$ cat src/rtl/demux_pkg.sv
// rtl/demux_pkg.sv - shared types and constants for the demux dispatch controller
package demux_pkg;
  localparam int NCH   = 4;
  localparam int SEL_W = 2;

  typedef logic [SEL_W-1:0] chan_t;

  typedef enum logic {
    EMPTY,
    OFFER
  } ctrl_state_e;
endpackage

$ cat src/rtl/demux_dispatch_ctrl_if.sv
// rtl/demux_dispatch_ctrl_if.sv - upstream beat, per-channel offer and demux select bundle
interface demux_dispatch_ctrl_if #(parameter int W = 8) ();
  import demux_pkg::*;

  logic [NCH-1:0] chan_mask;
  logic           in_valid;
  logic [W-1:0]   in_data;
  logic           in_ready;
  logic [NCH-1:0] out_valid;
  logic [W-1:0]   out_data;
  logic [NCH-1:0] out_ready;
  chan_t          sel;

  modport slave (
    input  chan_mask, in_valid, in_data, out_ready,
    output in_ready, out_valid, out_data, sel
  );

  modport master (
    output chan_mask, in_valid, in_data, out_ready,
    input  in_ready, out_valid, out_data, sel
  );
endinterface

$ cat src/rtl/rr_next_chan.sv
// rtl/rr_next_chan.sv - rotate-priority search for the next enabled channel after cur
module rr_next_chan
  import demux_pkg::*;
(
  input  chan_t          cur,
  input  logic [NCH-1:0] mask,
  output chan_t          nxt
);

  // Scan from farthest (+4 == cur) to nearest so the closest enabled channel wins.
  always_comb begin
    nxt = cur;
    for (int i = NCH; i >= 1; i--) begin
      if (mask[cur + chan_t'(i)]) nxt = cur + chan_t'(i);
    end
  end

endmodule

$ cat src/rtl/demux_dispatch_ctrl.sv
// rtl/demux_dispatch_ctrl.sv - one-beat holding register dispatched round-robin in bursts
module demux_dispatch_ctrl
  import demux_pkg::*;
#(
  parameter int W       = 8,
  parameter int BURST   = 4,
  parameter int TIMEOUT = 15
) (
  input logic clk,
  input logic rst,
  demux_dispatch_ctrl_if.slave bus
);

  localparam logic [3:0]     BEAT_LAST  = 4'(BURST - 1);
  localparam logic [7:0]     STALL_LAST = 8'(TIMEOUT - 1);
  localparam logic [NCH-1:0] CH0_BIT    = {{(NCH-1){1'b0}}, 1'b1};

  ctrl_state_e  state, state_nxt;
  logic [W-1:0] hold_data, hold_data_nxt;
  chan_t        sel_q, sel_nxt, adv_chan;
  logic [3:0]   beat_cnt, beat_nxt;
  logic [7:0]   stall_cnt, stall_nxt;
  logic         hold_valid, xfer, accept, in_ready_int;

  rr_next_chan u_next (
    .cur  (sel_q),
    .mask (bus.chan_mask),
    .nxt  (adv_chan)
  );

  assign hold_valid   = (state == OFFER);
  assign xfer         = hold_valid & bus.out_ready[sel_q] & bus.chan_mask[sel_q];
  assign in_ready_int = !rst & (bus.chan_mask != '0) & (!hold_valid | xfer);
  assign accept       = bus.in_valid & in_ready_int;

  assign bus.in_ready  = in_ready_int;
  assign bus.out_valid = hold_valid ? (CH0_BIT << sel_q) : '0;
  assign bus.out_data  = hold_data;
  assign bus.sel       = sel_q;

  always_ff @(posedge clk or posedge rst) begin
    if (rst) begin
      state     <= EMPTY;
      hold_data <= '0;
      sel_q     <= '0;
      beat_cnt  <= '0;
      stall_cnt <= '0;
    end else begin
      state     <= state_nxt;
      hold_data <= hold_data_nxt;
      sel_q     <= sel_nxt;
      beat_cnt  <= beat_nxt;
      stall_cnt <= stall_nxt;
    end
  end

  always_comb begin
    state_nxt     = state;
    hold_data_nxt = hold_data;
    sel_nxt       = sel_q;
    beat_nxt      = beat_cnt;
    stall_nxt     = stall_cnt;

    if (accept) hold_data_nxt = bus.in_data;

    case (state)
      EMPTY: begin
        if (accept) state_nxt = OFFER;
        if (!bus.chan_mask[sel_q]) sel_nxt = adv_chan;
      end
      OFFER: begin
        if (xfer) begin
          stall_nxt = '0;
          if (beat_cnt == BEAT_LAST) begin
            beat_nxt = '0;
            sel_nxt  = adv_chan;
          end else begin
            beat_nxt = beat_cnt + 4'd1;
          end
          if (!accept) state_nxt = EMPTY;
        end else if (!bus.chan_mask[sel_q] || stall_cnt == STALL_LAST) begin
          // Forfeit: the held beat moves to the next eligible channel untouched.
          sel_nxt   = adv_chan;
          beat_nxt  = '0;
          stall_nxt = '0;
        end else begin
          stall_nxt = stall_cnt + 8'd1;
        end
      end
      default: state_nxt = EMPTY;
    endcase
  end

endmodule

$ cat src/flat_wrapper.sv
// flat-port wrapper written by rule: the top's interface ports become plain ports
module demux_dispatch_ctrl_flat import demux_pkg::*;
#(
  parameter int W       = 8,
  parameter int BURST   = 4,
  parameter int TIMEOUT = 15
)
  (clk, rst, bus_chan_mask, bus_in_valid, bus_in_data, bus_out_ready, bus_in_ready, bus_out_valid, bus_out_data, bus_sel);
  demux_dispatch_ctrl_if #(.W(W)) bus_i ();
  input logic clk;
  input logic rst;
  input wire logic [$bits(bus_i.chan_mask)-1:0] bus_chan_mask;
  input wire logic [$bits(bus_i.in_valid)-1:0] bus_in_valid;
  input wire logic [$bits(bus_i.in_data)-1:0] bus_in_data;
  input wire logic [$bits(bus_i.out_ready)-1:0] bus_out_ready;
  output wire logic [$bits(bus_i.in_ready)-1:0] bus_in_ready;
  output wire logic [$bits(bus_i.out_valid)-1:0] bus_out_valid;
  output wire logic [$bits(bus_i.out_data)-1:0] bus_out_data;
  output wire logic [$bits(bus_i.sel)-1:0] bus_sel;
  assign bus_i.chan_mask = bus_chan_mask;
  assign bus_i.in_valid = bus_in_valid;
  assign bus_i.in_data = bus_in_data;
  assign bus_i.out_ready = bus_out_ready;
  assign bus_in_ready = bus_i.in_ready;
  assign bus_out_valid = bus_i.out_valid;
  assign bus_out_data = bus_i.out_data;
  assign bus_sel = bus_i.sel;
  demux_dispatch_ctrl #(.W(W), .BURST(BURST), .TIMEOUT(TIMEOUT)) u_core (.clk(clk), .rst(rst), .bus(bus_i));
endmodule
$ cat config.mk
export PLATFORM = asap7
export DESIGN_NAME = demux_dispatch_ctrl_flat
export DESIGN_NICKNAME = d
export VERILOG_FILES = /design/src/rtl/demux_pkg.sv /design/src/rtl/demux_dispatch_ctrl_if.sv /design/src/rtl/rr_next_chan.sv /design/src/rtl/demux_dispatch_ctrl.sv /design/src/flat_wrapper.sv
export SDC_FILE = /design/constraint.sdc
export NUM_CORES = 1
export LEC_CHECK = 0
export ABC_AREA = 1
export BUFFER_PORTS_ARGS = -buffer_cell BUFx2_ASAP7_75t_R
export CORE_AREA = 2 2 9.7 9.9
export CORNER = TC
export CTS_BUF_LIST = BUFx2_ASAP7_75t_R BUFx4_ASAP7_75t_R BUFx8_ASAP7_75t_R
export DETAILED_ROUTE_END_ITERATION = 10
export DIE_AREA = 0 0 11.7 11.9
export GPL_TIMING_DRIVEN = 1
export PLACE_DENSITY = 0.73
export SKIP_CTS_REPAIR_TIMING = 1
export SYNTH_ARGS = -nofsm -noshare
export SYNTH_HDL_FRONTEND = slang
export SYNTH_HIERARCHICAL = 1
export SYNTH_MINIMUM_KEEP_SIZE = 0
export SYNTH_SLANG_ARGS = --single-unit
export TNS_END_PERCENT = 30
$ cat constraint.sdc
# times in ps, capacitances in fF
create_clock -name clk -period 370 [get_ports clk]
set_input_delay 74 -clock clk [delete_from_list [all_inputs] [get_ports clk]]
set_output_delay 74 -clock clk [all_outputs]
set_load 3 [all_outputs]
---- Word-level counts from Yosys, hierarchy flattened ----
Index checks and enable logic that the tools add are counted.
Widths: inputs -> output; s select.
word-level totals
  input bits .............................. 19
  logic and storage cells ................. 62
  register bits after elaboration ......... 23
  output and inout bits ................... 15
operators by class
  order comparisons ....................... 4
  shift operators ......................... 1
  $add $sub $neg .......................... 5
  muxes and demuxes ....................... 27
  eq/ne operators ......................... 5
  bitwise operators ....................... 7
  reductions and logical operators ........ 8
operators by type and width
  operator             count
  $mux 4               4
  $mux 8               2
  $mux 2               7
  $lt 2x3->1 const B   4
  $bmux 1 s2           5
  $add 8x1->8 const B  1
  $eq 8x4->1 const B   1
  $mux 1               7
  $ne 3x3->1 const B   2
  $and 1x1->1          5
  $add 2x2->2 const B  2
  $add 4x1->4 const B  1
  $eq 4x2->1 const B   1
  $pmux 2 s2           1
  $reduce_bool 4->1    1
  $shl 1x2->4 const A  1
  $logic_not 1->1      3
  $reduce_and 3->1     1
  $add 2x1->2 const B  1
  $ne 2x2->1 const B   1
  $pmux 1 s2           1
  $reduce_and 2->1     1
  $reduce_bool 2->1    1
  $logic_or 1x1->1     1
  2 further kinds      2

---- Longest topological paths before layout ----
Gate-level depths: netlist of the first run.
  depth in word-level cells ............... 10
  mapped depth ............................ 10
  depth with buffers taken out ............ 9

---- Cells and area by module ----
The synthesis of the first run kept the hierarchy.
modules (own cells, without submodules)
  module               times used  seq. area each (um^2)  area an instance (um^2)  cells an instance
  demux_dispatch_ctrl  1           8.719                  23.853                   182
  rr_next_chan         1           0.000                  3.076                    28

---- Least setup slack after synthesis of the first run ----
OpenSTA, ideal clock, no wires.
  path kind ............................... input-to-output
  from .................................... in rst
  to ...................................... out bus_in_ready
  stages on the path ...................... 4
  path buffers ............................ 0
  data required time ...................... 296.0 ps
  arrival time ............................ 238.0 ps
  path slack .............................. 58.0 ps
  cells stage by stage .................... INVx1 OA21x2 INVx1 NOR2x2
between the ends
  word-level cells in the longest chain between the ends .. 3
ends and longest elaborated chain
  item                       line                       RTL
  start, declared            flat_wrapper.sv:11         input logic rst;
  $logic_not 1->1            demux_dispatch_ctrl.sv:33  assign in_ready_int = !rst & (bus.chan_mask != '0) & (!hold_valid | xfer);
  $and 1x1->1 (2 in series)  demux_dispatch_ctrl.sv:33
  end, declared              flat_wrapper.sv:16         output wire logic [$bits(bus_i.in_ready)-1:0] bus_in_ready;
Every way passes these cells.

---- Final worst setup path of the first run ----
  from .................................... reg u_core.sel_q[0], in the netlist u_core/bus.sel[0]
  to ...................................... out bus_in_ready
between the ends
  word-level cells in the longest chain between the ends .. 6
  elaborated cells between the ends (all ways) .. 8
  those cells by class .................... mux: 4; bitwise: 4
ends and longest elaborated chain
  item                          line                       RTL
  start, declared               demux_dispatch_ctrl.sv:20  chan_t sel_q, sel_nxt, adv_chan;
  start signal, assigned        demux_dispatch_ctrl.sv:51  sel_q <= sel_nxt;
  $bmux 1 s2                    demux_dispatch_ctrl.sv:32  assign xfer = hold_valid & bus.out_ready[sel_q] & bus.chan_mask[sel_q];
  $mux 1 (not written as such)  demux_dispatch_ctrl.sv:32
  $and 1x1->1                   demux_dispatch_ctrl.sv:32
  $and 1x1->1 *                 demux_dispatch_ctrl.sv:32
  $or 1x1->1 *                  demux_dispatch_ctrl.sv:33
  $and 1x1->1 *                 demux_dispatch_ctrl.sv:33
Mark *: on every way between the ends. The rest lies on a longest branch, timed or not. The select of a mux whose other input is x is not followed.

==> results of run 1 <==
sequential cells by signal, summed over array words and instances (netlist names):
signal	flops
u_core/hold_valid	1
u_core/bus.sel	2
u_core/beat_cnt	4
u_core/stall_cnt	8
u_core/bus.out_data	8
layout make-up:
class                   instances  area (sq um)  area share (%)
inverters                      35          2.22            6.91
multi-input cells             145          15.1            47.0
flip-flops and latches         23          8.72            27.2
tie cells                      23          1.01            3.14
repair buffers                 40          3.13            9.77
clock buffers                   4         0.292           0.909
well taps                      56          1.63            5.09
power breakdown:
group / leakage (uW) / total (uW) / internal, uW / switching, uW
clock network: 0.000273 / 32.3 / 11.1 / 21.2
logic: 0.0169 / 389 / 150 / 239
registers: 0.00380 / 115 / 97.7 / 17.2
placed cells by master, fill, tap and decap left out, types with 3 or more instances in the layout:
cell type    Yosys  final
OR3x1            3      3
OAI22x1          3      3
AND2x2           4      4
BUFx3            2      5
INVx1           29     29
NAND2x1         32     32
AO21x1           4      4
NAND3x1          4      4
NOR2x1          31     31
AOI21x1         18     18
OAI21x1         14     14
BUFx2            0     37
OA21x2           3      3
TIEHIx1          1     23
DFFASRHQNx1     23     23
NAND2x2          4      4
AND3x1          12     12
worst min-delay path: stages:
cell,delay (ps)
BUFx2,15
NOR2x1,10
NOR2x1,8
cell families (layout without fill, tap and decap cells):
family / count (synthesis) / in the layout / synth area share [%]
buffers and inverters: 41 / 79 / 11.5
flip-flops: 23 / 23 / 32.4
AO/OA/AOI/OAI: 42 / 42 / 17.9
XOR/XNOR: 6 / 6 / 3.68
AND/OR/NAND/NOR: 97 / 97 / 34.4
other: 1 / 23 / 0.162
through the flow:
stage               instance area, sq um  hold slack (ps)  total power [uW]
global placement                    31.4             55.4               496
detailed placement                  31.4             55.6               498
floorplan                           27.9             53.9               458
CTS                                 31.7             37.9               530
global route                        32.1             36.4               562
finish                              32.1             38.9               537
worst paths after layout:
kind                                                start  slack [ps]  cells after the start                                  to
min reg2reg                u_core/beat_cnt[3]$_DFFE_PP0P_          53                      1      u_core/beat_cnt[3]$_DFFE_PP0P_
max reg2reg                 u_core/bus.sel[0]$_DFFE_PP0P_          69                      9  u_core/bus.out_data[2]$_DFFE_PP0P_
min                                        bus_in_data[4]          39                      3  u_core/bus.out_data[4]$_DFFE_PP0P_
min in group asynchronous                             rst          52                      3         u_core/hold_valid$_DFF_PP0_
max                         u_core/bus.sel[0]$_DFFE_PP0P_          13                      8                        bus_in_ready
max in group asynchronous                             rst         290                      3       u_core/bus.sel[1]$_DFFE_PP0P_
layer usage:
metal	up-vias	wire length, um	part of all wire (%)
M3	73	220	48
M6	0	0	0
M5	0	27	5.8
M2	964	183	40
M7	-	0	0
M4	20	32	6.9
M1	747	-	-
==> reports/metrics.cfg, run 1 <==
[critical_path]
crit_required_ps=296
crit_path_cell_trace=BUFx6f > NAND2x1 > INVx1 > OAI21x1 > NAND2x2 > AOI21x1 > NOR2x2 > BUFx2
timing.critical_path.slowest_stage_cell=DFFASRHQNx1
critical-path-max-stage-delay_ps=66
critical_path_class=reg2out
critical_path.n_buffers_inverters=3
maximum_fanout_along_the_worst_path=10
critical_path.endpoint_type=primary output
startpoint_type=register
worst-endpoint-arrival_ps=283
family_of_cells_with_the_greatest_summed_delay_on_the_critical_path=buffers and inverters

[synthesis]
synthMostInstantiatedCell=NAND2x1
netlist.top_cell.by_area=DFFASRHQNx1
postSynth.asyncResetShare_pct=100
synth_sequential_area_ratio_pct=32.4
post_synth_inst_count=210
synth.top_cells.by_area=DFFASRHQNx1, NAND2x1, NOR2x1
syn_avg_cell_area_sq_um=0.128
synth.distinct_cells=31
netlist_top_cells_count=NAND2x1, NOR2x1, INVx1
yosys_warnings=34
synth.ff_latch_count=23
ys.flop_type=DFFASRHQNx1
synth_top_area_share_pct=32.4
post_synth_instance_area_sq_um=26.9

[die]
die_height_um=11.9
fp.coreArea_sq_um=57.6
die_outline_area_sq_um=139
fp.dieW_um=11.7
row_count=28
num_io_pins=34
starting_density_of_the_core_pct=46.8

[global_route]
grtUsagem2_pct=9.42
grt_pass1_wl_um=770
global_route.overflow_total=0
busiest_layer=M2
first_global_vias=1707
grt_start_max_net_pins=24
overall_routing_resource_usage_pct=4.12
grt.m3_usage_pct=8.35
use_m4_pct=0.747

[detailed_routing]
detailedRoute.firstIterationViolations=31
route.detailed.wl_per_inst_um=1.42
avgViaCountPerCell=5.53
detailedRoute.firstPassIterationCount=4
drc_errors=0
vias=1804
remaining_antenna_violation_count=0
drt_wl_total_um=463

[sta]
final.setup_skew_ps=4.16
worst_slew_pin_slew_ps=97.9
post-route-worst-setup-slack_ps=13.1
final_hold_fails=0
achievable-frequency_mhz=2800
grt_setup_unrepaired=false
maxSlewHeadroom_pct=69.4
period_needed_ps=357
setup_viol=0
finalCritPeriodShare_pct=96.5
setup_total_negative_slack_ps=0
timing.final.max_slew_violations=0

[run_status]
status=finished, final reports clean

[finish]
syn_to_final_growth_pct=19.1
post_route_cells_drive_above_1_share_pct=26.3
n_antenna_cell=0
stdcell_count=326
postLayoutCoreUtil_pct=55.7
num-nets-final=290
fill_cells=318

[placed_design]
detailedPlace.worstSlack_ps=59.8
placement.io_buffers=33
detailedPlacementHpwl_um=386
placed_cells=319
finalWeightedCongestion=0.527

[power_and_ir_drop]
power_per_cell_area_mw_per_mm2=16700
leakage_power_figure_uw=0.0210
vdd_ir_drop_max_v=0.00342

[clocking]
clk_latency_ps=48
cts.root.buffer_cell=BUFx2
clkSlewWorstSetupHoldPaths_ps=37
tritoncts_num_sinks=23
cts_max_path_buffers=2
cts-htree-levels=1
cts_tree=done
cts_inserted_buffers=3

[job]
cap_viol_max_count=0

[worst_hold_path]
hold_path_class=in2reg

Power figures use the tool's default switching activity.
==> run 2, diff against run 1 <==
--- a/config.mk
+++ b/config.mk
@@ -9,7 +9,7 @@
 export BUFFER_PORTS_ARGS = -buffer_cell BUFx2_ASAP7_75t_R
 export CORE_AREA = 2 2 9.7 9.9
 export CORNER = TC
-export CTS_BUF_LIST = BUFx2_ASAP7_75t_R BUFx4_ASAP7_75t_R BUFx8_ASAP7_75t_R
+export CTS_BUF_LIST = BUFx8_ASAP7_75t_R
 export DETAILED_ROUTE_END_ITERATION = 10
 export DIE_AREA = 0 0 11.7 11.9
 export GPL_TIMING_DRIVEN = 1
@@ -20,4 +20,4 @@
 export SYNTH_HIERARCHICAL = 1
 export SYNTH_MINIMUM_KEEP_SIZE = 0
 export SYNTH_SLANG_ARGS = --single-unit
-export TNS_END_PERCENT = 30
+export TNS_END_PERCENT = 5
==> run 2 against run 1 <==
Compared with the run above:
- highest routed layer unchanged
- clock skew is 1.7 ps lower
- global-route usage barely moved
- via count shrank 0.55%
- total power rose by 1.3%
- die area is the same
- sequential share of layout area is 0.087 points higher
- register-to-register slack lost 9 ps
- worst setup slack worse by 1.3 ps
- sequential cell count unchanged
- non-clock buffer count fell by 3
- critical path depth unchanged
==> reports/metrics.cfg, run 2 (synthesized netlist as in run 1, its figures left out) <==
[run_status]
status=finished, final reports clean

[detailed_routing]
route.detailed.wl_per_inst_um=1.42
detailedRoute.firstPassIterationCount=3
drt_wl_total_um=459
vias=1794
drc_errors=0
avgViaCountPerCell=5.55
detailedRoute.firstIterationViolations=48
remaining_antenna_violation_count=0

[critical_path]
worst_r2r_path_depth=9
critical_path_class=reg2out
maximum_fanout_along_the_worst_path=12
crit_required_ps=296
startpoint_type=register
worst-endpoint-arrival_ps=284
critical_path.endpoint_type=primary output

[finish]
seq_area_sq_um=8.72
leading_cell_types_in_the_layout_fill_and_taps_excluded=BUFx2, NAND2x1, NOR2x1
area_taken_by_multi_input_logic_gates_sq_um=15.1
syn_to_final_growth_pct=18.7
stdcell_count=323
num-nets-final=287
most_common_library_cell_in_the_layout_ignoring_fill_and_taps=BUFx2
n_antenna_cell=0
post_route_cells_drive_above_1_share_pct=25.1
fill_cells=316

[global_route]
global_route.overflow_total=0
overall_routing_resource_usage_pct=4.14
grt_pass1_wl_um=771
grt_start_max_net_pins=24
first_global_vias=1714

[power_and_ir_drop]
power.net_switching_uw=276
power_per_cell_area_mw_per_mm2=17000
combinational_fraction_of_design_power_pct=69.4
leakage_power_figure_uw=0.0209
pwr-share-seq_pct=21.2
power.clock.fraction_pct=9.4
intPower_uw=267
sw_frac_of_total_pct=50.8
vdd_ir_drop_max_v=0.00298

[clocking]
cts_max_path_buffers=2
tritoncts_num_sinks=23
cts-htree-levels=1
cts_tree=done
cts.root.buffer_cell=BUFx8
cts_inserted_buffers=3
clk_latency_ps=46
clkSlewWorstSetupHoldPaths_ps=16

[die]
die_height_um=11.9
row_count=28
fp.coreArea_sq_um=57.6
die_outline_area_sq_um=139
num_io_pins=34
starting_density_of_the_core_pct=46.8
fp.dieW_um=11.7

[worst_hold_path]
hold_path_class=in2reg
hold_path_depth=3

[sta]
worst_slew_pin_slew_ps=96.5
maxSlewHeadroom_pct=69.8
setup_total_negative_slack_ps=0
finalCritPeriodShare_pct=96.8
setup_viol=0
achievable-frequency_mhz=2790
final.setup_skew_ps=2.43
grt_setup_unrepaired=false
final_hold_fails=0
timing.final.max_slew_violations=0
period_needed_ps=358

[placed_design]
placement.io_buffers=33
finalWeightedCongestion=0.527
placed_cells=319
detailedPlacementHpwl_um=386

[job]
cap_viol_max_count=0

[run 2: cell type report]
type	instances	share of cell area (%)
inverter	35	6.93
tie	23	3.15
clock buffer	3	1.64
timing repair buffer	37	8.62
multi-input combinational	145	47.2
tap	56	5.11
sequential	23	27.3
clock inverter	1	0.137
[run 2: worst max-delay path, stage by stage (launching register included)]
cell and delay (ps):
DFFASRHQNx1 56, BUFx3 37, NAND2x1 28, INVx1 14, OAI21x1 18, NAND2x2 19
AOI21x1 24, NOR2x2 16, BUFx2 26
[run 2: metrics by stage]
step	instance area, sq um	setup WS (ps)	total power (uW)	hold WS (ps)	utilization, %
final	32.0	11.8	544	48.4	55.5
after global routing	32.0	1.30	569	48.1	55.5
after CTS	32.0	10.1	549	48.0	55.5
after detailed placement	31.4	59.8	498	55.6	54.6
after global placement	31.4	63.5	496	55.4	54.6
after floorplan	27.9	58.0	458	53.9	-
[run 2: power groups by stage]
stage	clock, uW	combinational (uW)	sequential [uW]
3_3_place_gp	0	379	117
3_5_place_dp	0	381	117
5_1_grt	53.8	398	117
2_1_floorplan	0	343	115
4_1_cts	51.5	382	116
6_report	50.9	377	115
[run 2: worst paths after layout]
check                                               start                                  to  slack [ps]
max                         u_core/bus.sel[0]$_DFFE_PP0P_                        bus_in_ready          12
max in group asynchronous                             rst       u_core/bus.sel[1]$_DFFE_PP0P_         286
min                                        bus_in_data[4]  u_core/bus.out_data[4]$_DFFE_PP0P_          48
max reg2reg                 u_core/bus.sel[0]$_DFFE_PP0P_  u_core/bus.out_data[2]$_DFFE_PP0P_          60
min in group asynchronous                             rst         u_core/hold_valid$_DFF_PP0_          60
min reg2reg                u_core/beat_cnt[3]$_DFFE_PP0P_      u_core/beat_cnt[3]$_DFFE_PP0P_          55
[run 2: per-layer routing]
metal	share of wire (%)	wire length, um	track usage [%]	vias to the layer above
M1	-	-	-	741
M2	40	184	9.32	970
M3	47	218	8.46	63
M4	6.1	28	0.747	20
M5	5.9	27	1.50	0
M6	0	0	0	0
M7	0	0	0	-
